Note: the PDK is modified. The flow below ran on ASAP7 with modified .lib files, in which the cells' delays, pin capacitances and power were randomly rescaled. The results are therefore not those of the original ASAP7. The other PDK files (.lef, .gds, wire RC) are unchanged.

===== config.mk =====
export PLATFORM = asap7
export DESIGN_NAME = accumulating_adder
export DESIGN_NICKNAME = d
export VERILOG_FILES = /design/src/rtl/accumulating_adder.sv
export SDC_FILE = /design/constraint.sdc
export NUM_CORES = 1
export LEC_CHECK = 0
export ABC_AREA = 0
export BUFFER_PORTS_ARGS = -buffer_cell BUFx2_ASAP7_75t_R
export CAP_MARGIN = 20
export CELL_PAD_IN_SITES_DETAIL_PLACEMENT = 1
export CELL_PAD_IN_SITES_GLOBAL_PLACEMENT = 2
export CORE_MARGIN = 0.75
export CORE_UTILIZATION = 40
export CORNER = WC
export DETAILED_ROUTE_END_ITERATION = 16
export PLACE_DENSITY_LB_ADDON = 0.1
export SETUP_SLACK_MARGIN = 20.0
export SLEW_MARGIN = 20
export SYNTH_ARGS = -nofsm -noshare
export SYNTH_HDL_FRONTEND = slang
export SYNTH_SLANG_ARGS = --single-unit
export WC_NLDM_LIB_FILES = /design/modified/asap7sc7p5t_AO_RVT_SS_nldm_211120.lib /design/modified/asap7sc7p5t_INVBUF_RVT_SS_nldm_220122.lib /design/modified/asap7sc7p5t_OA_RVT_SS_nldm_211120.lib /design/modified/asap7sc7p5t_SIMPLE_RVT_SS_nldm_211120.lib /design/modified/asap7sc7p5t_SEQ_RVT_SS_nldm_220123.lib

===== constraint.sdc =====
# times in ps, capacitances in fF
create_clock -name clk_i -period 1640 [get_ports clk_i]
set_input_delay 0 -clock clk_i [delete_from_list [all_inputs] [get_ports clk_i]]
set_output_delay 0 -clock clk_i [all_outputs]
set_load 5 [all_outputs]

===== src/rtl/accumulating_adder.sv =====
// Streaming accumulator: sums COUNT unsigned WIDTH-bit operands into one registered result.
// Optional synchronous partial-sum clear input enabled by ACCUMULATING_ADDER_CLEAR_EN.
module accumulating_adder #(
  parameter int unsigned WIDTH = 2,
  parameter int unsigned COUNT = 8,
  localparam int unsigned SUM_WIDTH = WIDTH + $clog2(COUNT)
) (
  input  logic                 clk_i,
  input  logic                 rst_i,
`ifdef ACCUMULATING_ADDER_CLEAR_EN
  input  logic                 clear_i,
`endif
  input  logic                 in_valid_i,
  output logic                 in_ready_o,
  input  logic [WIDTH-1:0]     a_i,
  output logic [SUM_WIDTH-1:0] sum_o,
  output logic                 sum_valid_o,
  input  logic                 sum_ready_i
);

  localparam int unsigned CntWidth = (COUNT > 1) ? $clog2(COUNT) : 1;
  localparam logic [CntWidth-1:0] CntLast = CntWidth'(COUNT - 1);

  typedef enum logic {StAccum, StHold} state_e;

  state_e               state_q, state_d;
  logic [SUM_WIDTH-1:0] acc_q, acc_d;
  logic [SUM_WIDTH-1:0] sum_q, sum_d;
  logic [CntWidth-1:0]  cnt_q, cnt_d;
  logic [SUM_WIDTH-1:0] addend;
  logic [SUM_WIDTH-1:0] acc_sum;
  logic                 clear_acc;
  logic                 take;
  logic                 last;

`ifdef ACCUMULATING_ADDER_CLEAR_EN
  // A finished result is never discarded, so clear only acts while accumulating.
  assign clear_acc = clear_i && (state_q == StAccum);
`else
  assign clear_acc = 1'b0;
`endif

  assign in_ready_o  = (state_q == StAccum) || sum_ready_i;
  assign take        = in_valid_i && in_ready_o && !clear_acc;
  // Gating by take keeps an undriven operand out of the accumulator.
  assign addend      = take ? SUM_WIDTH'(a_i) : '0;
  assign last        = (cnt_q == CntLast);
  assign sum_o       = sum_q;
  assign sum_valid_o = (state_q == StHold);

  always_comb begin
    logic carry;
    carry   = 1'b0;
    acc_sum = '0;
    for (int i = 0; i < int'(SUM_WIDTH); i++) begin
      acc_sum[i] = acc_q[i] ^ addend[i] ^ carry;
      carry      = (acc_q[i] & addend[i]) | (carry & (acc_q[i] ^ addend[i]));
    end
  end

  always_comb begin
    state_d = state_q;
    acc_d   = acc_q;
    cnt_d   = cnt_q;
    sum_d   = sum_q;
    unique case (state_q)
      StAccum: begin
        if (clear_acc) begin
          acc_d = '0;
          cnt_d = '0;
        end else if (take) begin
          if (last) begin
            sum_d   = acc_sum;
            acc_d   = '0;
            cnt_d   = '0;
            state_d = StHold;
          end else begin
            acc_d = acc_sum;
            cnt_d = cnt_q + CntWidth'(1);
          end
        end
      end
      StHold: begin
        // The accumulator is already empty here, so an operand starts the next group.
        if (sum_ready_i) begin
          state_d = StAccum;
          if (take) begin
            if (last) begin
              sum_d   = acc_sum;
              state_d = StHold;
            end else begin
              acc_d = acc_sum;
              cnt_d = cnt_q + CntWidth'(1);
            end
          end
        end
      end
      default: state_d = StAccum;
    endcase
  end

  always_ff @(posedge clk_i or posedge rst_i) begin
    if (rst_i) begin
      state_q <= StAccum;
      acc_q   <= '0;
      cnt_q   <= '0;
      sum_q   <= '0;
    end else begin
      state_q <= state_d;
      acc_q   <= acc_d;
      cnt_q   <= cnt_d;
      sum_q   <= sum_d;
    end
  end

endmodule


===== asap7_excerpts/config.mk =====
# Some lines of asap7/config.mk
# The design's config.mk overrides what is set with ?=.
export DONT_USE_CELLS          = *x1p*_ASAP7* *xp*_ASAP7*
export DONT_USE_CELLS          += SDF* ICG*
export PLACE_DENSITY ?= 0.60
export MIN_ROUTING_LAYER       ?= M2
export MIN_CLK_ROUTING_LAYER   ?= M4
export MAX_ROUTING_LAYER       ?= M7

===== asap7_excerpts/tech.lef =====
# Some lines of asap7/lef/asap7_tech_1x_201209.lef
LAYER M1
  TYPE ROUTING ;
  DIRECTION VERTICAL ;
  PITCH 0.036 ;
  WIDTH 0.018 ;
END M1
LAYER M2
  TYPE ROUTING ;
  DIRECTION HORIZONTAL ;
  WIDTH 0.018 ;
  PITCH 0.045 0.036 ;
END M2
LAYER M3
  TYPE ROUTING ;
  DIRECTION VERTICAL ;
  PITCH 0.036 ;
  WIDTH 0.018 ;
END M3
LAYER M4
  TYPE ROUTING ;
  DIRECTION HORIZONTAL ;
  PITCH 0.048 ;
  WIDTH 0.024 ;
END M4
LAYER M5
  TYPE ROUTING ;
  DIRECTION VERTICAL ;
  PITCH 0.048 ;
  WIDTH 0.024 ;
END M5
LAYER M6
  TYPE ROUTING ;
  DIRECTION HORIZONTAL ;
  PITCH 0.064 ;
  WIDTH 0.032 ;
END M6
LAYER M7
  TYPE ROUTING ;
  DIRECTION VERTICAL ;
  PITCH 0.064 ;
  WIDTH 0.032 ;
  TYPE ROUTING ;
  DIRECTION VERTICAL ;
END M7
# Some lines of asap7/lef/asap7sc7p5t_28_R_1x_220121a.lef
SITE asap7sc7p5t
  CLASS CORE ;
  SIZE 0.054 BY 0.270 ;
END asap7sc7p5t

===== asap7_excerpts/setRC.tcl =====
# Some lines of asap7/setRC.tcl
# Resistance in kohm and capacitance in fF, per um of wire. Final timing uses extracted values instead.
set_layer_rc -layer M2 -resistance 4.62311E-02 -capacitance 1.84542E-01
set_layer_rc -layer M3 -resistance 3.63251E-02 -capacitance 1.53955E-01
set_layer_rc -layer M4 -resistance 2.03083E-02 -capacitance 1.89434E-01
set_layer_rc -layer M5 -resistance 1.93005E-02 -capacitance 1.71593E-01
set_layer_rc -layer M6 -resistance 1.18619E-02 -capacitance 1.76146E-01
set_layer_rc -layer M7 -resistance 1.25311E-02 -capacitance 1.47030E-01
set_wire_rc -signal -resistance 3.23151E-02 -capacitance 1.73323E-01
set_wire_rc -clock -resistance 5.13971E-02 -capacitance 1.44549E-01

===== asap7_excerpts/modified/cells.lib =====
/* modified .lib: these are not the original PDK's values */
/* An excerpt, not the whole library; the values are the modified ones that the flow read. Cells:
   for some kinds of gate, the type with the most total area after synthesis (run 1). It also covers
   part of the worst setup path after synthesis (run 1). Some of that path's arcs have their delay
   table, with only the index points near the path's slews and loads. Of an arc's conditions, only
   those that set its delay on the path are kept. Further tables are examples, with their first few
   index points only. All files have the units and conditions of the first. Other cells, attributes
   and tables are omitted. */
/* /design/modified/asap7sc7p5t_AO_RVT_SS_nldm_211120.lib (modified) */
library (asap7sc7p5t_AO_RVT_SS_nldm_211120) {
  delay_model : table_lookup;
  capacitive_load_unit (1,ff);
  leakage_power_unit : "1pW";
  time_unit : "1ps";
  voltage_unit : "1V";
  nom_voltage : 0.63;
  lu_table_template (delay_template_7x7_x1) {
    variable_1 : input_net_transition;
    variable_2 : total_output_net_capacitance;
  }
  cell (AO31x2_ASAP7_75t_R) {
    area : 0.23328;
    leakage_power () {
      value : 2425.65;
    }
    pin (Y) {
      direction : output;
      function : "(A1 * A2 * A3) + (B)";
    }
    pin (A1) {
      direction : input;
      capacitance : 1.02485;
    }
    pin (A2) {
      direction : input;
      capacitance : 0.952211;
    }
    pin (A3) {
      direction : input;
      capacitance : 0.942882;
    }
    pin (B) {
      direction : input;
      capacitance : 0.85922;
    }
  }
  cell (AO32x1_ASAP7_75t_R) {
    area : 0.11664;
    pin (Y) {
      direction : output;
      function : "(A1 * A2 * A3) + (B1 * B2)";
      timing () {
        related_pin : "A3";
        timing_sense : positive_unate;
        timing_type : combinational;
        when : "(A1 * A2 * B1 * !B2)";
        cell_fall (delay_template_7x7_x1) {
          index_1 ("20, 40");
          index_2 ("0.72, 1.44, 2.88");
          values ( \
            "83.3849, 92.4861, 107.593", \
            "92.0269, 101.139, 116.22" \
          );
        }
      }
    }
    pin (A1) {
      direction : input;
      capacitance : 0.466978;
    }
    pin (A2) {
      direction : input;
      capacitance : 0.382854;
    }
    pin (A3) {
      direction : input;
      capacitance : 0.431154;
    }
    pin (B1) {
      direction : input;
      capacitance : 0.415392;
    }
    pin (B2) {
      direction : input;
      capacitance : 0.373094;
    }
  }
}
/* /design/modified/asap7sc7p5t_INVBUF_RVT_SS_nldm_220122.lib (modified) */
library (asap7sc7p5t_INVBUF_RVT_SS_nldm_211120) {
  lu_table_template (delay_template_7x7_x1) {
    variable_1 : input_net_transition;
    variable_2 : total_output_net_capacitance;
  }
  power_lut_template (power_template_7x7_x1) {
    variable_1 : input_transition_time;
    variable_2 : total_output_net_capacitance;
  }
  cell (BUFx2_ASAP7_75t_R) {
    area : 0.0729;
    leakage_power () {
      value : 810.937;
    }
    pin (Y) {
      direction : output;
      function : "A";
    }
    pin (A) {
      direction : input;
      capacitance : 0.420395;
    }
  }
  cell (BUFx6f_ASAP7_75t_R) {
    area : 0.1458;
    pin (Y) {
      direction : output;
      function : "A";
      timing () {
        related_pin : "A";
        timing_sense : positive_unate;
        timing_type : combinational;
        cell_rise (delay_template_7x7_x1) {
          index_1 ("40, 80");
          index_2 ("2.88, 5.76");
          values ( \
            "32.6793, 36.4116", \
            "41.9632, 45.89" \
          );
        }
      }
    }
    pin (A) {
      direction : input;
      capacitance : 0.928969;
    }
  }
  cell (INVx1_ASAP7_75t_R) {
    area : 0.04374;
    leakage_power () {
      value : 261.648;
    }
    pin (Y) {
      direction : output;
      function : "!A";
      timing () {
        related_pin : "A";
        timing_sense : negative_unate;
        timing_type : combinational;
        cell_fall (delay_template_7x7_x1) {
          index_1 ("10, 20, 40");
          index_2 ("0.72, 1.44, 2.88");
          values ( \
            "12.6485, 16.9785, 25.8444", \
            "16.7848, 21.7516, 30.566", \
            "22.6333, 29.6522, 40.2245" \
          );
        }
      }
      internal_power () {
        related_pin : "A";
        rise_power (power_template_7x7_x1) {
          index_1 ("5, 10");
          index_2 ("0.72, 1.44, 2.88");
          values ( \
            "0.0613622, 0.0623094, 0.0629828", \
            "0.0596081, 0.0609583, 0.0617521" \
          );
        }
      }
    }
    pin (A) {
      direction : input;
      capacitance : 0.434075;
    }
  }
}
/* /design/modified/asap7sc7p5t_OA_RVT_SS_nldm_211120.lib (modified) */
library (asap7sc7p5t_OA_RVT_SS_nldm_211120) {
  lu_table_template (delay_template_7x7_x1) {
    variable_1 : input_net_transition;
    variable_2 : total_output_net_capacitance;
  }
  power_lut_template (power_template_7x7_x1) {
    variable_1 : input_transition_time;
    variable_2 : total_output_net_capacitance;
  }
  cell (OA21x2_ASAP7_75t_R) {
    area : 0.10206;
    leakage_power () {
      value : 1172.97;
    }
    pin (Y) {
      direction : output;
      function : "(A1 * B) + (A2 * B)";
      internal_power () {
        related_pin : "B";
        when : "(!A1 * A2)";
        rise_power (power_template_7x7_x1) {
          index_1 ("5, 10");
          index_2 ("1.44, 2.88");
          values ( \
            "0.0908516, 0.0948427", \
            "0.0895805, 0.0934309" \
          );
        }
      }
    }
    pin (A1) {
      direction : input;
      capacitance : 0.502745;
    }
    pin (A2) {
      direction : input;
      capacitance : 0.532066;
    }
    pin (B) {
      direction : input;
      capacitance : 0.520976;
    }
  }
  cell (OAI21x1_ASAP7_75t_R) {
    area : 0.11664;
    pin (Y) {
      direction : output;
      function : "(!A1 * !A2) + (!B)";
      timing () {
        related_pin : "A1";
        timing_sense : negative_unate;
        timing_type : combinational;
        cell_fall (delay_template_7x7_x1) {
          index_1 ("5, 10, 20, 40");
          index_2 ("2.88, 5.76, 11.52");
          values ( \
            "33.3799, 54.0078, 95.1697", \
            "35.6628, 56.3397, 97.5087", \
            "39.9461, 60.724, 102.016", \
            "48.2362, 69.4652, 110.817" \
          );
        }
      }
    }
    pin (A1) {
      direction : input;
      capacitance : 1.00768;
    }
    pin (A2) {
      direction : input;
      capacitance : 0.85688;
    }
    pin (B) {
      direction : input;
      capacitance : 1.14421;
    }
  }
}
/* /design/modified/asap7sc7p5t_SIMPLE_RVT_SS_nldm_211120.lib (modified) */
library (asap7sc7p5t_SIMPLE_RVT_SS_nldm_211120) {
  lu_table_template (delay_template_7x7_x1) {
    variable_1 : input_net_transition;
    variable_2 : total_output_net_capacitance;
  }
  cell (AND5x1_ASAP7_75t_R) {
    area : 0.11664;
    leakage_power () {
      value : 856.492;
    }
    pin (Y) {
      direction : output;
      function : "(A * B * C * D * E)";
      timing () {
        related_pin : "A";
        timing_sense : positive_unate;
        timing_type : combinational;
        cell_rise (delay_template_7x7_x1) {
          index_1 ("5, 10, 20");
          index_2 ("5.76, 11.52, 23.04");
          values ( \
            "96.0648, 139.135, 223.425", \
            "97.2103, 140.3, 224.542", \
            "99.7077, 142.804, 227.071" \
          );
        }
      }
    }
    pin (A) {
      direction : input;
      capacitance : 0.461783;
    }
    pin (B) {
      direction : input;
      capacitance : 0.415763;
    }
    pin (C) {
      direction : input;
      capacitance : 0.414492;
    }
    pin (D) {
      direction : input;
      capacitance : 0.414215;
    }
    pin (E) {
      direction : input;
      capacitance : 0.450714;
    }
  }
  cell (FAx1_ASAP7_75t_R) {
    area : 0.20412;
    leakage_power () {
      value : 1092.15;
    }
    pin (CON) {
      direction : output;
      function : "(!A * !B) + (!A * !CI) + (!B * !CI)";
      timing () {
        related_pin : "B";
        timing_sense : negative_unate;
        timing_type : combinational;
        when : "(!A * CI)";
        cell_rise (delay_template_7x7_x1) {
          index_1 ("10, 20, 40");
          index_2 ("0.72, 1.44");
          values ( \
            "33.6041, 43.372", \
            "36.3291, 46.1878", \
            "42.5069, 52.3596" \
          );
        }
      }
    }
    pin (SN) {
      direction : output;
      function : "(A * B * !CI) + (A * !B * CI) + (!A * B * CI) + (!A * !B * !CI)";
    }
    pin (A) {
      direction : input;
      capacitance : 1.66461;
    }
    pin (B) {
      direction : input;
      capacitance : 1.82137;
    }
    pin (CI) {
      direction : input;
      capacitance : 1.38214;
    }
  }
  cell (NAND2x1_ASAP7_75t_R) {
    area : 0.08748;
    leakage_power () {
      value : 764.925;
    }
    pin (Y) {
      direction : output;
      function : "(!A) + (!B)";
      timing () {
        related_pin : "A";
        timing_sense : negative_unate;
        timing_type : combinational;
        cell_rise (delay_template_7x7_x1) {
          index_1 ("5, 10");
          index_2 ("0.72, 1.44, 2.88");
          values ( \
            "15.5491, 20.4795, 30.1325", \
            "17.257, 22.2298, 31.9229" \
          );
        }
      }
    }
    pin (A) {
      direction : input;
      capacitance : 1.02664;
    }
    pin (B) {
      direction : input;
      capacitance : 1.02613;
    }
  }
  cell (NOR2x1_ASAP7_75t_R) {
    area : 0.08748;
    leakage_power () {
      value : 1082.02;
    }
    pin (Y) {
      direction : output;
      function : "(!A * !B)";
      timing () {
        related_pin : "A";
        timing_sense : negative_unate;
        timing_type : combinational;
        cell_rise (delay_template_7x7_x1) {
          index_1 ("5, 10, 20");
          index_2 ("0.72, 1.44");
          values ( \
            "24.5427, 32.7268", \
            "27.4152, 35.6601", \
            "32.3879, 40.6944" \
          );
        }
      }
    }
    pin (A) {
      direction : input;
      capacitance : 0.723958;
    }
    pin (B) {
      direction : input;
      capacitance : 0.735854;
    }
  }
  cell (OR3x1_ASAP7_75t_R) {
    area : 0.08748;
    leakage_power () {
      value : 576.835;
    }
    pin (Y) {
      direction : output;
      function : "(A) + (B) + (C)";
      timing () {
        related_pin : "C";
        timing_sense : positive_unate;
        timing_type : combinational;
        cell_fall (delay_template_7x7_x1) {
          index_1 ("80, 160");
          index_2 ("0.72, 1.44");
          values ( \
            "64.2408, 70.8305", \
            "73.5488, 80.5911" \
          );
        }
      }
    }
    pin (A) {
      direction : input;
      capacitance : 0.400901;
    }
    pin (B) {
      direction : input;
      capacitance : 0.372959;
    }
    pin (C) {
      direction : input;
      capacitance : 0.37334;
    }
  }
  cell (TIEHIx1_ASAP7_75t_R) {
    area : 0.04374;
    leakage_power () {
      value : 0.462693;
    }
    pin (H) {
      direction : output;
      function : "1";
    }
  }
  cell (XNOR2x2_ASAP7_75t_R) {
    area : 0.16038;
    leakage_power () {
      value : 2394.37;
    }
    pin (Y) {
      direction : output;
      function : "(A * B) + (!A * !B)";
      timing () {
        related_pin : "A";
        timing_sense : positive_unate;
        timing_type : combinational;
        when : "B";
        cell_rise (delay_template_7x7_x1) {
          index_1 ("5, 10, 20");
          index_2 ("1.44, 2.88, 5.76");
          values ( \
            "45.1163, 53.4425, 67.8287", \
            "46.9886, 55.3178, 69.7054", \
            "50.6789, 58.9928, 73.3849" \
          );
        }
      }
    }
    pin (A) {
      direction : input;
      capacitance : 0.667621;
    }
    pin (B) {
      direction : input;
      capacitance : 0.635505;
    }
  }
}
/* /design/modified/asap7sc7p5t_SEQ_RVT_SS_nldm_220123.lib (modified) */
library (asap7sc7p5t_SEQ_RVT_SS_nldm_220123) {
  lu_table_template (delay_template_7x7) {
    variable_1 : input_net_transition;
    variable_2 : total_output_net_capacitance;
  }
  power_lut_template (passive_power_template_7x1) {
    variable_1 : input_transition_time;
  }
  cell (DFFASRHQNx1_ASAP7_75t_R) {
    area : 0.37908;
    leakage_power () {
      value : 3083.38;
    }
    pin (QN) {
      direction : output;
      function : "IQN";
      timing () {
        related_pin : "CLK";
        timing_sense : non_unate;
        timing_type : rising_edge;
        cell_rise (delay_template_7x7) {
          index_1 ("5, 10");
          index_2 ("0.72, 1.44");
          values ( \
            "104.067, 115.288", \
            "106.609, 117.85" \
          );
        }
      }
    }
    pin (CLK) {
      direction : input;
      capacitance : 0.325487;
      internal_power () {
        when : "(!D * !RESETN * !SETN * !QN)";
        rise_power (passive_power_template_7x1) {
          index_1 ("5, 10, 20");
          values ( \
            "0.133729, 0.132738, 0.13117" \
          );
        }
      }
    }
    pin (D) {
      direction : input;
      capacitance : 0.395858;
    }
    pin (RESETN) {
      direction : input;
      capacitance : 0.528019;
    }
    pin (SETN) {
      direction : input;
      capacitance : 0.769807;
    }
    ff (IQN,IQNN) {
      clear : "!SETN";
      clocked_on : "CLK";
      next_state : "!D";
      preset : "!RESETN";
    }
  }
}

The following results are with the modified .lib, not the original.
* Cells and area after synthesis (run 1), for the excerpt's cell types
** Cells by type
- DFFASRHQNx1 :: number 14, total area 5.307 sq um
- INVx1 :: number 19, total area 0.831 sq um
- OA21x2 :: number 7, total area 0.714 sq um
- AO31x2 :: number 3, total area 0.700 sq um
- OR3x1 :: number 6, total area 0.525 sq um
- BUFx2 :: number 6, total area 0.437 sq um
- XNOR2x2 :: number 2, total area 0.321 sq um
- BUFx6f :: number 2, total area 0.292 sq um
- NOR2x1 :: number 3, total area 0.262 sq um
- AND5x1 :: number 2, total area 0.233 sq um
- AO32x1 :: number 2, total area 0.233 sq um
- OAI21x1 :: number 2, total area 0.233 sq um
- FAx1 :: number 1, total area 0.204 sq um
- NAND2x1 :: number 1, total area 0.087 sq um
- TIEHIx1 :: number 1, total area 0.044 sq um
- types not in the excerpt (11) :: number 16, total area 1.837 sq um
- total :: number 87, total area 12.262 sq um

* Cell delays on the worst setup path before layout (run 1)
OpenSTA, ideal clock, no wires.
** Start of the path
- Path type :: register -> register
- Launch clock arrival :: 0.0 ps
** Arc by arc
- DFFASRHQNx1 :: arc CLK -> QN, edges rise -> rise, input slew 0.0 ps, fanout 1, output load 0.93 fF, cell delay 104.8 ps
- BUFx6f :: arc A -> Y, edges rise -> rise, input slew 46.0 ps, fanout 7, output load 4.51 fF, cell delay 36.2 ps
- OAI21x1 :: arc A1 -> Y, edges rise -> fall, input slew 18.1 ps, fanout 8, output load 4.83 fF, cell delay 53.2 ps
- OR3x1 :: arc C -> Y, edges fall -> fall, input slew 84.9 ps, fanout 1, output load 0.42 fF, cell delay 62.1 ps
- BUFx2 :: arc A -> Y, edges fall -> fall, input slew 20.6 ps, fanout 1, output load 1.82 fF, cell delay 34.4 ps
- FAx1 :: arc B -> CON, edges fall -> rise, input slew 16.8 ps, fanout 1, output load 0.42 fF, cell delay 31.4 ps
- BUFx2 :: arc A -> Y, edges rise -> rise, input slew 58.1 ps, fanout 7, output load 4.16 fF, cell delay 51.0 ps
- INVx1 :: arc A -> Y, edges rise -> fall, input slew 36.3 ps, fanout 3, output load 1.29 fF, cell delay 26.8 ps
- OR4x1 :: arc D -> Y, edges fall -> fall, input slew 27.7 ps, fanout 2, output load 1.37 fF, cell delay 76.6 ps
- AO32x1 :: arc A3 -> Y, edges fall -> fall, input slew 35.4 ps, fanout 1, output load 0.42 fF, cell delay 86.2 ps
- BUFx2 :: arc A -> Y, edges fall -> fall, input slew 27.9 ps, fanout 1, output load 0.39 fF, cell delay 32.3 ps
** End of the path
- Arrival :: 594.9 ps
- Data required time :: 1624.8 ps
- Path slack :: 1029.8 ps

The following results are with the modified .lib, not the original.
==> summary by stage, run 1 <==
Status
The flow ran to the end, and the final reports show no timing, DRC or antenna violations.

Clock tree
The clock slew seen by the registers of the worst setup and hold paths is ~33 ps. The insertion delay to the later sink of the worst-skew pair is around 58 ps. The buffer cell driving the clock tree root is BUFx2_ASAP7_75t_R. The TritonCTS clock tree is done. Counting the buffers created by CTS gives 3.

The tree built by TritonCTS fans out to 14 sinks. The post-CTS setup-driven buffer insertion count is 0. The H-tree depth reported by CTS is 1. No sink is reached through more buffers than the 2 on the longest clock path.

Critical path
For the worst setup path, the data arrival time is 739 ps. The worst-case reg-to-reg path depth is 6. The worst-case register-to-register setup slack is 953 ps. The startpoint identified for the worst register-to-register timing path is sum_valid_o$_DFF_PP0_. The delay of the slowest critical-path stage is around 170 ps.

Among all stages on the critical path, the largest delay is contributed by DFFASRHQNx1_ASAP7_75t_R. The sort of element at the end of the critical path is a flip-flop. The category of the worst setup path launch point is a flip-flop. Data on the critical path is required at its endpoint by ~1700 ps. The critical path is of the reg -> reg type. Walking the worst path, the cells encountered are OAI21x1 > OR3x1 > FAx1 > INVx1 > OR4x1 > AO32x1. The endpoint identified for the worst register-to-register timing path is acc_q[4]$_DFFE_PP0P_.

Of all nets on the critical path, the largest fanout is 8.

Finish
The count of nets after finishing is ~120. Relative to the synthesized area, the layout overhead comes to 19.74%. 0 antenna diodes ended up in the layout.

Of the cells placed in the final design, the portion with a size suffix greater than 1 is between 30% and 40%. The post-route non-filler standard cell count is 150. The finished cells cover about 15 sq um.

Hold path
The hold-critical path endpoint is sum_valid_o$_DFF_PP0_. The worst hold path begins at sum_ready_i. The worst hold path cell count is 3. The classification of the worst-slack hold path is in -> reg.

Global route
Across every metal layer, demand over resource in global routing totals between 5 and 6%. The final global-route overflow total is 0. The first global-routing pass estimated between 300 and 400 um of wire. Entering global routing, the biggest net connects 15 pins.

The number of global-route vias before repair came to roughly 800.

Synthesis
By area, the combinational part of the netlist is dominated by compound AO/OA/AOI/OAI gates. The post-synthesis cell area is around 12 sq um. For this run, the leading register cell type out of synthesis is DFFASRHQNx1_ASAP7_75t_R. The synthesized netlist devotes approximately 15% of its cell area to simple gates. The adder and majority gate portion of the synthesized area is approximately 1.7%.

The synthesized design contains 14 register bits. The complex-gate fraction of the synthesized area is 23.07%. Synthesis instantiated 26 different standard cells from the library.

The number of warning messages in the yosys log is 1. In the synthesized netlist the async set-or-reset flop fraction comes to between 90% and 100%. Sequential cells were found to cover 43.28% of the synthesized design area.

The cell count after synthesis is between 80 and 90. The post-synthesis area per instance is 0.1409 sq um. The xor-xnor portion of the synthesized cell area is 4.043%.

STA
In the final timing run, aggregate negative setup slack is 0 ps. The final hold violation count is 0. The max-slew violation total from the final report is 0. The headroom to the max-slew limit is between 40% and 50%. For this run, the top clock speed supported by timing is approximately 1.5 GHz.

The final critical-path share of the clock period is around two fifths. The worst clock skew is around 2.2 ps. For the pin with the worst max-slew slack, the measured transition is between 150 and 200 ps. The final-report setup violation count is 0. On the final layout, the worst hold slack is ~7 ps.

Setup repair after global routing left no endpoint under its margin. The clock period could shrink to 687.1 ps.

Drt
The count of nets left with antenna violations once routing finished came out at 0. Before antenna repair, the detailed router went through 4 iterations. The post-detailed-routing wire length is 209 um. After detailed routing, the average wire length per cell comes to ~1.4 um. After detailed routing, the wire length on M2 is between 90 and 100 um. Using the TritonRoute via totals, the vias-per-cell ratio works out to around 5.3.

The routed via count is just under 800. The routed wire length on M4 is about 10 um. The first routing iteration left 7 violations.

The routed wire length on M3 is 99 um. In the routed design, unresolved DRC markers number 0.

Floorplan
From left edge to right edge, the die measures slightly above 7 um. The initial utilization of the core area, before any placement, comes to about 41%. 13 I/O pins were placed. The die boundary height is 7.036 um.

The die covers around 50 sq um. The number of rows created at floorplan is 20. The core region is between 20 and 30 sq um.

Place
At the end of routability-driven placement, the weighted congestion stood at 0.4705. The quantity of I/O buffers inserted on ports is 12. The number of placed instances, taps included, is roughly 140. The total half-perimeter wirelength after legalization and detailed placement is 164.1 um. The placed instances occupy a cell area of about 14 sq um.

Power and ir drop
Power spread over the standard cell area amounts to 2329 nW/um^2. In this run the static leakage power is 74.91 nW. The worst-case IR drop observed on VDD is roughly 1.1 mV.

Job
The reported max-cap violation count is 0.
layout make-up:
type	instances	area [sq um]
flip-flops and latches	14	5.307
multi-input cells	45	5.351
inverters	19	0.8311
tie cells	14	0.6124
fillers	211	15.06
clock buffers	4	0.3937
well taps	40	1.166
repair buffers	14	1.021
registers in the layout (all words and copies together) (netlist names):
register     cells
cnt_q            3
acc_q            5
sum_valid_o      1
sum_o            5
how the worst max path moves through the flow:
stage,from,endpoint,slack (ps)
2_1_floorplan,sum_valid_o$_DFF_PP0_,acc_q[4]$_DFFE_PP0P_,1030
3_3_place_gp,sum_valid_o$_DFF_PP0_,acc_q[4]$_DFFE_PP0P_,970
3_5_place_dp,sum_valid_o$_DFF_PP0_,acc_q[4]$_DFFE_PP0P_,955
4_1_cts,sum_valid_o$_DFF_PP0_,acc_q[4]$_DFFE_PP0P_,953
5_1_grt,sum_valid_o$_DFF_PP0_,acc_q[4]$_DFFE_PP0P_,917
6_report,sum_valid_o$_DFF_PP0_,acc_q[4]$_DFFE_PP0P_,953
per-layer routing:
metal | global-route usage (%) | share of wire [%] | up-vias
M7 | 0 | 0 | -
M6 | 0 | 0 | 0
M5 | 2.348 | 2.4 | 0
M4 | 1.849 | 4.8 | 9
M3 | 11.21 | 47 | 31
M2 | 12.90 | 44 | 435
M1 | - | - | 314
synth_stat cells, drive strengths merged, types with 2 or more instances:
library cell | count | area share, %
XNOR2 | 3 | 4.0
AND2 | 2 | 1.4
BUF | 8 | 5.9
OAI21 | 2 | 1.9
AO221 | 2 | 2.4
OR4 | 2 | 1.7
OR3 | 6 | 4.3
INV | 19 | 6.8
AO31 | 3 | 5.7
DFFASRHQN | 14 | 43
AO21 | 2 | 1.4
AOI21 | 2 | 1.9
NOR2 | 4 | 3.3
AO32 | 2 | 1.9
AND5 | 2 | 1.9
OA21 | 7 | 5.8
logic make-up after synthesis:
family / count (synthesis)
AO/OA/AOI/OAI: 22
adder cells (fa/ha/maj): 1
XOR/XNOR: 3
buffers and inverters: 27
AND/OR/NAND/NOR: 19
other: 1
flip-flops: 14
placed cells by master (no fill, tap or decap), types with 3 or more instances in the layout:
master	instances
NOR2x1_ASAP7_75t_R	3
BUFx2_ASAP7_75t_R	17
TIEHIx1_ASAP7_75t_R	14
INVx1_ASAP7_75t_R	19
OA21x2_ASAP7_75t_R	7
DFFASRHQNx1_ASAP7_75t_R	14
AO31x2_ASAP7_75t_R	3
OR3x1_ASAP7_75t_R	6
critical path, delay by kind of cell (launching register included):
family | cells | cell delay, ps
and+or+nand+nor | 2 | 164
buffers and inverters | 1 | 58
adders and majority gates | 1 | 94
AOI/OAI and AO/OA | 2 | 190
DFF | 1 | 173
power breakdown:
part,internal (mW),switching [mW]
combinational,0.00724,0.0104
sequential,0.00818,0.00311
clock,0.00299,0.00214
timing repair:
item / 4_1_cts / 5_1_grt
hold buffers: 2 / 0
resized for setup: 0 / 0
setup endpoints to repair: 0 / 0
hold endpoints to repair: 14 / 0
per-stage QoR:
step,worst slack (ps),util [%],power (mW)
finish,952.9,49.36,0.03419
floorplan,1030,-,0.02743
global route,916.5,49.36,0.03636
detailed placement,954.5,47.55,0.02936
global placement,970.2,47.55,0.02905
CTS,952.8,49.36,0.03456
(Power assumes the default switching activity.)
==> inputs of run 2 (changes only) <==
--- a/config.mk
+++ b/config.mk
@@ -5,13 +5,13 @@
 export SDC_FILE = /design/constraint.sdc
 export NUM_CORES = 1
 export LEC_CHECK = 0
-export ABC_AREA = 0
+export ABC_AREA = 1
 export BUFFER_PORTS_ARGS = -buffer_cell BUFx2_ASAP7_75t_R
 export CAP_MARGIN = 20
 export CELL_PAD_IN_SITES_DETAIL_PLACEMENT = 1
 export CELL_PAD_IN_SITES_GLOBAL_PLACEMENT = 2
 export CORE_MARGIN = 0.75
-export CORE_UTILIZATION = 40
+export CORE_UTILIZATION = 34
 export CORNER = WC
 export DETAILED_ROUTE_END_ITERATION = 16
 export PLACE_DENSITY_LB_ADDON = 0.1
==> constraint.sdc (replaced) <==
# times in ps, capacitances in fF
create_clock -name clk_i -period 610 [get_ports clk_i]
set_input_delay 0 -clock clk_i [delete_from_list [all_inputs] [get_ports clk_i]]
set_output_delay 0 -clock clk_i [all_outputs]
set_load 5 [all_outputs]
The following results are with the modified .lib, not the original.
==> run 2 against run 1 <==
Sequential cell count did not move; sequential power rose by 140%; register-to-register slack got worse by 910 ps; die area rose by 15%; fmax rose by 22%; sequential share of layout area fell by 3.3 points; total power rose to 2.8 times the previous value; first-iteration DRC count fell by 29%; wire length rose by 0.48%; final area rose by 10%; worst hold slack improved by 2.7 ps; synthesized area rose by 0.95%.
==> summary by stage, run 2 <==
Power and ir drop
The share of power burned in the clock network is 14.5% (was 15.0%). The share of total power in combinational logic came to 57.7% (was 51.9%). The sequential cell fraction of total power was 27.8% (was 33.1%).

The internal power contribution is 48.41 uW (was 18.42 uW). The maximum vdd drop is 1.177 mV (was 1.104 mV). The power per unit of standard cell area came to 6019 nW/um^2 (was 2329 nW/um^2). The sum of internal, switching and leakage power is 97.32 uW (was 34.19 uW).

The switching power of the nets is 48.82 uW (was 15.70 uW). The leakage power figure is 83.45 nW (was 74.91 nW). The fraction of power spent switching nets is 50.16% (was 45.91%).

Global route
The pin count of the biggest net entering global routing was 15 (unchanged). The first-pass GRT wire length is 361 um (was 360 um). The final global-route overflow total was 0 (unchanged). The overall track demand over capacity in global routing is 5.205% (was 5.751%). The number of global-route vias before repair is 858 (was 804).

Status
Outcome: complete, no violations (unchanged).

STA
The final-report setup violation count is 0 (unchanged). The final hold violation count is 0 (unchanged). The final critical-path share of the clock period came to 92.14% (was 41.89%). Setup repair after global routing missed its margin: no (unchanged).

The max-slew violation total from the final report is 0 (unchanged). The slew at the pin with the worst max-slew slack came to 194.0 ps (was 182.1 ps). The worst clock skew is 4.358 ps (was 2.189 ps). The shortest clock period the worst path allows after layout is 562.1 ps (was 687.1 ps). The headroom to the max-slew limit is 39.36% (was 43.11%). The highest clock rate came to 1.779 GHz (was 1.455 GHz).

The sum of negative setup slack is 0 ps (unchanged).

Critical path
The worst-case reg-to-reg path depth was 8 (was 6). The worst-case register-to-register setup slack is 48 ps (was 953 ps). The critical path buffer and inverter count came to 1 (unchanged). The category of the worst setup path launch point is a flip-flop (unchanged). The required time of the worst setup path came to 620 ps (was 1692 ps). The reg-to-reg endpoint is acc_q[3]$_DFFE_PP0P_ (was acc_q[4]$_DFFE_PP0P_).

List of cells traversed by the critical path: OAI21x1 > INVx3 > NAND3x2 > FAx1 > NAND2x1 > XOR2x2 > NAND2x1 > OAI21x1 (was OAI21x1 > OR3x1 > FAx1 > INVx1 > OR4x1 > AO32x1). The standard cell with the maximum stage delay on the critical path is DFFASRHQNx1_ASAP7_75t_R (unchanged). The worst reg2reg path startpoint is sum_valid_o$_DFF_PP0_ (unchanged). The maximum fanout count along the critical path came to 5 (was 8). The sort of element at the end of the critical path is a flip-flop (unchanged). The delay of the slowest critical-path stage was 142 ps (was 173 ps). The category of the most critical setup path is reg -> reg (unchanged). The arrival time reported for the critical path endpoint is 572 ps (was 739 ps).

The largest delay contributor family on the critical path is flip-flops (was compound AO/OA/AOI/OAI gates).

Finish
The sequential cell area was 5.307 sq um (unchanged). Commonest non-fill, non-tap cells in the layout: NAND2x1_ASAP7_75t_R (30), BUFx2_ASAP7_75t_R (21), DFFASRHQNx1_ASAP7_75t_R (14), TIEHIx1_ASAP7_75t_R (14), INVx1_ASAP7_75t_R (13) (was INVx1_ASAP7_75t_R (19), BUFx2_ASAP7_75t_R (17), DFFASRHQNx1_ASAP7_75t_R (14), TIEHIx1_ASAP7_75t_R (14), OA21x2_ASAP7_75t_R (7)). The share of cells above drive strength 1 is 29.37% (was 31.82%).

The layout-stage area growth over the synthesis result is 30.63% (was 19.74%). The final antenna diode count is 0 (unchanged). The count of nets after finishing is 134 (was 118).

The area of the multi-input gates is 6.138 sq um (was 5.351 sq um). The post-route cell area is 16.17 sq um (was 14.68 sq um). The layout filler cell count is 249 (was 211). The most frequent standard cell in the layout excluding fill and tap cells is NAND2x1_ASAP7_75t_R (was INVx1_ASAP7_75t_R).

The post-route non-filler standard cell count is 170 (was 150).

Floorplan
The number of rows created at floorplan is 22 (was 20). The die width is 7.533 um (was 7.036 um). The area inside the core boundary came to 35.60 sq um (was 29.74 sq um). The I/O pin count is 13 (unchanged). The area of the die came to 56.75 sq um (was 49.51 sq um). The starting density of the core was 34.77% (was 41.23%).

The die boundary height is 7.533 um (was 7.036 um).

Synthesis
The async set-or-reset flop fraction in the synthesized netlist is 100.0% (unchanged). The cell count after synthesis is 90 (was 87). The sequential cell area fraction in the yosys report is 42.87% (was 43.28%).

The post-synthesis area per instance came to 0.1375 sq um (was 0.1409 sq um). Dominant cells by area after synthesis: DFFASRHQNx1_ASAP7_75t_R (43%), NAND2x1_ASAP7_75t_R (21%), OAI21x1_ASAP7_75t_R (7.5%), NAND3x1_ASAP7_75t_R (5.2%), INVx1_ASAP7_75t_R (4.6%) (was DFFASRHQNx1_ASAP7_75t_R (43%), INVx1_ASAP7_75t_R (6.8%), OA21x2_ASAP7_75t_R (5.8%), AO31x2_ASAP7_75t_R (5.7%), OR3x1_ASAP7_75t_R (4.3%)). The number of warning messages in the yosys log is 1 (unchanged).

The post-synthesis cell area is 12.38 sq um (was 12.26 sq um). Post-synth top cells: NAND2x1_ASAP7_75t_R (30), DFFASRHQNx1_ASAP7_75t_R (14), INVx1_ASAP7_75t_R (13) (was INVx1_ASAP7_75t_R (19), DFFASRHQNx1_ASAP7_75t_R (14), OA21x2_ASAP7_75t_R (7)). The post-synthesis register bit count is 14 (unchanged).

The number of distinct standard cells referenced by the synthesized netlist is 22 (was 26). The fraction of post-synthesis cell area in the top cell type by area is 42.87% (was 43.28%). The commonest register cell after synthesis is DFFASRHQNx1_ASAP7_75t_R (unchanged). The most numerous cell in the Yosys netlist is NAND2x1_ASAP7_75t_R (was INVx1_ASAP7_75t_R). The cell type contributing the most total cell area after synthesis is DFFASRHQNx1_ASAP7_75t_R (unchanged).

Place
The last weighted congestion value of the routability-driven placer was 0.5068 (was 0.4705). The total cell area at the placement stage came to 15.12 sq um (was 14.14 sq um). The number of instances in the placed design is 159 (was 144).

The quantity of I/O buffers inserted on ports was 12 (unchanged). The total half-perimeter wirelength after legalization and detailed placement is 167.2 um (was 164.1 um).

Clock tree
The clock slew seen by the registers of the worst setup and hold paths is 37 ps (was 33 ps). The number of buffers added by the clock tree synthesis step was 3 (unchanged). The H-tree depth reported by CTS was 1 (unchanged).

The TritonCTS clock tree is done (unchanged). The count of clock tree sinks was 14 (unchanged). The deepest clock path buffer count is 2 (unchanged). The insertion delay to the later sink of the worst-skew pair is 59 ps (was 58 ps). The buffer cell driving the clock tree root was BUFx2_ASAP7_75t_R (unchanged).

Drt
The post-detailed-routing wire length came to 210 um (was 209 um). The detailed-route DRC error count is 0 (unchanged). The routed wire length per instance was 1.235 um (was 1.393 um). The remaining antenna violation count after routing is 0 (unchanged). The routed via count is 790 (was 789).

The vias per cell is 4.647 (was 5.260). The number of design-rule violations left by the first detailed-router iteration was 5 (was 7). The detailed-router iteration count before antenna repair is 2 (was 4).

Hold path
The classification of the worst-slack hold path was in -> reg (unchanged). The worst hold path cell count was 5 (was 3). The hold-critical path endpoint is sum_o[0]$_DFFE_PP0P_ (was sum_valid_o$_DFF_PP0_).

The startpoint of the lowest-slack hold path was a_i[0] (was sum_ready_i).

Job
The reported max-cap violation count came to 0 (unchanged).
[run 2: area by class of cell]
cell class              instances  area share [%]
clock buffers                   4           2.435
tie cells                      14           3.787
inverters                      16           4.779
repair buffers                 22           10.28
well taps                      44           7.935
flip-flops and latches         14           32.82
multi-input cells              56           37.96
[run 2: how the worst max path moves through the flow]
stage,start,to,slack [ps],cells after the start
floorplan,sum_valid_o$_DFF_PP0_,sum_o[3]$_DFFE_PP0P_,37,9
global placement,sum_valid_o$_DFF_PP0_,acc_q[3]$_DFFE_PP0P_,27,8
detailed placement,sum_valid_o$_DFF_PP0_,acc_q[4]$_DFFE_PP0P_,16,9
CTS,sum_valid_o$_DFF_PP0_,acc_q[3]$_DFFE_PP0P_,22,8
global route,sum_valid_o$_DFF_PP0_,acc_q[4]$_DFFE_PP0P_,27,9
finish,sum_valid_o$_DFF_PP0_,acc_q[3]$_DFFE_PP0P_,48,8
[run 2: cells by family (layout without fill, tap and decap cells)]
family	after synthesis	after routing	synth area share (%)
xor+xnor	4	4	5.300
simple gates	42	42	33.10
flops	14	14	42.87
buf+inv	19	42	8.245
fa+ha+maj	1	1	1.649
compound gates	9	9	8.481
other cells	1	14	0.3534
[run 2: worst min-delay path, stage by stage]
cell and delay [ps]:
BUFx2_ASAP7_75t_R 19, BUFx2_ASAP7_75t_R 32, NAND3x2_ASAP7_75t_R 23, NAND3x1_ASAP7_75t_R 21
NAND2x1_ASAP7_75t_R 13
[run 2: stage by stage]
step	hold slack (ps)	utilization (%)	worst slack [ps]
after detailed placement	44.65	42.47	15.91
final	9.651	45.41	47.93
after CTS	0.03382	44.59	21.97
after global routing	8.400	45.41	26.56
after floorplan	0.3527	-	36.56
after global placement	46.83	42.47	27.10
[run 2: what timing repair did]
action,4_1_cts,5_1_grt
pin swaps,1,1
setup endpoints to repair,4,5
setup buffers,0,1
endpoints found under the hold margin,17,1
resized for setup,0,1
hold buffers,5,1
[run 2: power groups by stage]
| stage | Sequential (mW) | Combinational (mW) | Clock (mW) |
|---|---|---|---|
| global placement | 0.0274 | 0.0549 | 0 |
| floorplan | 0.0262 | 0.0465 | 0 |
| global route | 0.0279 | 0.0598 | 0.0155 |
| detailed placement | 0.0275 | 0.0551 | 0 |
| finish | 0.0270 | 0.0562 | 0.0141 |
| CTS | 0.0271 | 0.0559 | 0.0146 |
[run 2: metal layers]
metal  vias to the layer above  global-route usage (%)  routed length (um)  part of all wire, %
M7                           -                       0                   0                    0
M1                         319                       -                   -                    -
M4                          11                   2.118                  10                  4.8
M5                           0                   2.396                   6                  2.9
M3                          20                   11.24                 110                   52
M6                           0                       0                   0                    0
M2                         440                   9.606                  83                   40
==> inputs of run 3 (changes only) <==
--- a/config.mk
+++ b/config.mk
@@ -5,7 +5,6 @@
 export SDC_FILE = /design/constraint.sdc
 export NUM_CORES = 1
 export LEC_CHECK = 0
-export ABC_AREA = 1
 export BUFFER_PORTS_ARGS = -buffer_cell BUFx2_ASAP7_75t_R
 export CAP_MARGIN = 20
 export CELL_PAD_IN_SITES_DETAIL_PLACEMENT = 1
The following results are with the modified .lib, not the original.
==> run 3 against run 2 <==
Non-clock buffer count shrank 4; clock-buffer cell count shrank 1; wire length increased by 3.3%; critical path depth shrank 1; final area fell by 6.9%; combinational power decreased by 10%; first-iteration DRC count rose to 4.8 times the previous value; worst setup slack better by 13 ps; sequential cell count stayed put; largest power group unchanged.
==> summary by stage, run 3 (same netlist as run 1, synthesis figures left out) <==
Clock tree
The number of buffers added by the clock tree synthesis step is 3 (unchanged). The TritonCTS clock tree is done (unchanged). The deepest clock path buffer count came to 2 (unchanged).

The buffer cell driving the clock tree root is BUFx2_ASAP7_75t_R (unchanged). The clock slew seen by the registers of the worst setup and hold paths is 32 ps (was 37 ps). The H-tree depth reported by CTS is 1 (unchanged). The insertion delay to the later sink of the worst-skew pair came to 57 ps (was 59 ps).

The count of clock tree sinks came to 14 (unchanged).

Finish
The layout filler cell count is 243 (was 249). The layout-stage area growth over the synthesis result is 22.71% (was 30.63%). The share of cells above drive strength 1 came to 34.51% (was 29.37%). The final antenna diode count is 0 (unchanged). The sequential cell area is 5.307 sq um (unchanged). The count of nets after finishing is 122 (was 134). Commonest non-fill, non-tap cells in the layout: INVx1_ASAP7_75t_R (18), BUFx2_ASAP7_75t_R (17), DFFASRHQNx1_ASAP7_75t_R (14), TIEHIx1_ASAP7_75t_R (14), OA21x2_ASAP7_75t_R (7) (was NAND2x1_ASAP7_75t_R (30), BUFx2_ASAP7_75t_R (21), DFFASRHQNx1_ASAP7_75t_R (14), TIEHIx1_ASAP7_75t_R (14), INVx1_ASAP7_75t_R (13)). The most frequent standard cell in the layout excluding fill and tap cells is INVx1_ASAP7_75t_R (was NAND2x1_ASAP7_75t_R). The post-route non-filler standard cell count is 157 (was 170). The area of the multi-input gates is 5.351 sq um (was 6.138 sq um).

Place
The total half-perimeter wirelength after legalization and detailed placement is 172.2 um (was 167.2 um). The last weighted congestion value of the routability-driven placer was 0.5110 (was 0.5068). The number of instances in the placed design is 151 (was 159). The quantity of I/O buffers inserted on ports was 12 (unchanged).

Status
Outcome: complete, no violations (unchanged).

Power and ir drop
The power per unit of standard cell area is 5955 nW/um^2 (was 6019 nW/um^2). The maximum vdd drop is 1.254 mV (was 1.177 mV). The leakage power figure is 77.92 nW (was 83.45 nW).

Critical path
The category of the worst setup path launch point is a flip-flop (unchanged). The maximum fanout count along the critical path is 7 (was 5). The arrival time reported for the critical path endpoint came to 598 ps (was 572 ps). The category of the most critical setup path is reg -> reg (unchanged). The required time of the worst setup path came to 658 ps (was 620 ps).

The sort of element at the end of the critical path is a flip-flop (unchanged).

Job
The reported max-cap violation count is 0 (unchanged).

Global route
The number of global-route vias before repair is 792 (was 858). The overall track demand over capacity in global routing is 5.381% (was 5.205%). The first-pass GRT wire length was 377 um (was 361 um). The pin count of the biggest net entering global routing was 15 (unchanged). The final global-route overflow total came to 0 (unchanged).

Floorplan
The area of the die is 56.33 sq um (was 56.75 sq um). The die width is 7.505 um (was 7.533 um). The area inside the core boundary was 35.60 sq um (unchanged).

The number of rows created at floorplan came to 22 (unchanged). The I/O pin count is 13 (unchanged). The die boundary height is 7.505 um (was 7.533 um).

The starting density of the core is 34.44% (was 34.77%).

Drt
The remaining antenna violation count after routing is 0 (unchanged). The routed wire length per instance was 1.382 um (was 1.235 um). The wire length on M2 is 101 um (was 83 um). The routed via count is 807 (was 790).

The vias per cell was 5.140 (was 4.647). The routed wire length on M3 is 98 um (was 110 um). The detailed-router iteration count before antenna repair was 2 (unchanged). The number of design-rule violations left by the first detailed-router iteration is 24 (was 5). The post-detailed-routing wire length is 217 um (was 210 um). The detailed-route DRC error count is 0 (unchanged). The routed wire length on M4 is 13 um (was 10 um).

STA
The final hold violation count is 0 (unchanged). The worst clock skew came to 3.532 ps (was 4.358 ps). The worst hold margin was 6.885 ps (was 9.651 ps).

The shortest clock period the worst path allows after layout is 549.6 ps (was 562.1 ps). The headroom to the max-slew limit is 38.63% (was 39.36%). The slew at the pin with the worst max-slew slack was 196.4 ps (was 194.0 ps). The final critical-path share of the clock period is 90.09% (was 92.14%). The final-report setup violation count is 0 (unchanged). Setup repair after global routing missed its margin: no (unchanged). The highest clock rate came to 1.820 GHz (was 1.779 GHz). The sum of negative setup slack is 0 ps (unchanged). The max-slew violation total from the final report was 0 (unchanged).

Hold path
The classification of the worst-slack hold path is in -> reg (unchanged).
## run 3: cell count changes in the layout (fill, tap and decap cells not counted), moves of 3 or more
cell and change:
NAND2x1_ASAP7_75t_R -29, OA21x2_ASAP7_75t_R +7, OAI21x1_ASAP7_75t_R -6, INVx1_ASAP7_75t_R +5, OR3x1_ASAP7_75t_R +5, BUFx2_ASAP7_75t_R -4
AO31x2_ASAP7_75t_R +3, NAND3x1_ASAP7_75t_R -3
## run 3: timing repair
item | CTS | global route
endpoints found under the setup margin | 3 | 0
setup buffers | 1 | 0
hold endpoints to repair | 14 | 0
hold buffers | 2 | 0
resized for setup | 0 | 0
## run 3: critical path, cell delays in order, from the launching register on
cell and delay, ps:
DFFASRHQNx1_ASAP7_75t_R 155, OA21x2_ASAP7_75t_R 95, NAND2x1_ASAP7_75t_R 26, FAx1_ASAP7_75t_R 43, BUFx6f_ASAP7_75t_R 43, INVx2_ASAP7_75t_R 17
OR4x1_ASAP7_75t_R 78, AO32x1_ASAP7_75t_R 82
## run 3: report_power, final
group          total (mW)  leakage [nW]  switching (mW)  internal (mW)
Combinational      0.0506          51.3          0.0291         0.0215
Sequential         0.0298          25.4         0.00775         0.0220
Clock             0.00920          1.22         0.00534        0.00387
## run 3: layout make-up
class | instances | share of cell area, %
Timing Repair Buffer | 18 | 9.496
Inverter | 19 | 5.620
Multi-Input combinational cell | 45 | 35.56
Sequential cell | 14 | 35.27
Clock buffer | 3 | 1.453
Tie cell | 14 | 4.070
Tap cell | 44 | 8.527
## run 3: final timing paths
check                                 startpoint                     to  slack (ps)  cells after the start
max                        sum_valid_o$_DFF_PP0_   acc_q[4]$_DFFE_PP0P_          60                      7
min                                  sum_ready_i  sum_valid_o$_DFF_PP0_           7                      3
max reg2reg                sum_valid_o$_DFF_PP0_   acc_q[4]$_DFFE_PP0P_          60                      7
min reg2reg                 cnt_q[1]$_DFFE_PP0P_   cnt_q[1]$_DFFE_PP0P_         132                      1
max in group asynchronous                  rst_i   acc_q[1]$_DFFE_PP0P_         540                      4
min in group asynchronous                  rst_i   cnt_q[2]$_DFFE_PP0P_          21                      4
## run 3: routing by layer
| layer | vias to the layer above | part of all wire, % | global-route usage [%] |
|---|---|---|---|
| M1 | 321 | - | - |
| M2 | 443 | 47 | 12.67 |
| M3 | 35 | 45 | 9.829 |
| M4 | 8 | 6.0 | 2.137 |
| M5 | 0 | 1.8 | 1.716 |
| M6 | 0 | 0 | 0 |
| M7 | - | 0 | 0 |
## run 3: metrics by stage
step                      utilization [%]  area, sq um  setup slack [ps]  power (mW)
after detailed placement            40.83        14.54             6.300     0.08069
after floorplan                         -        12.86             22.04     0.07377
after global routing                42.26        15.05             40.00     0.09590
final                               42.26        15.05             60.44     0.08961
after global placement              40.83        14.54             25.62     0.08005
after CTS                           42.26        15.05             60.67     0.09098
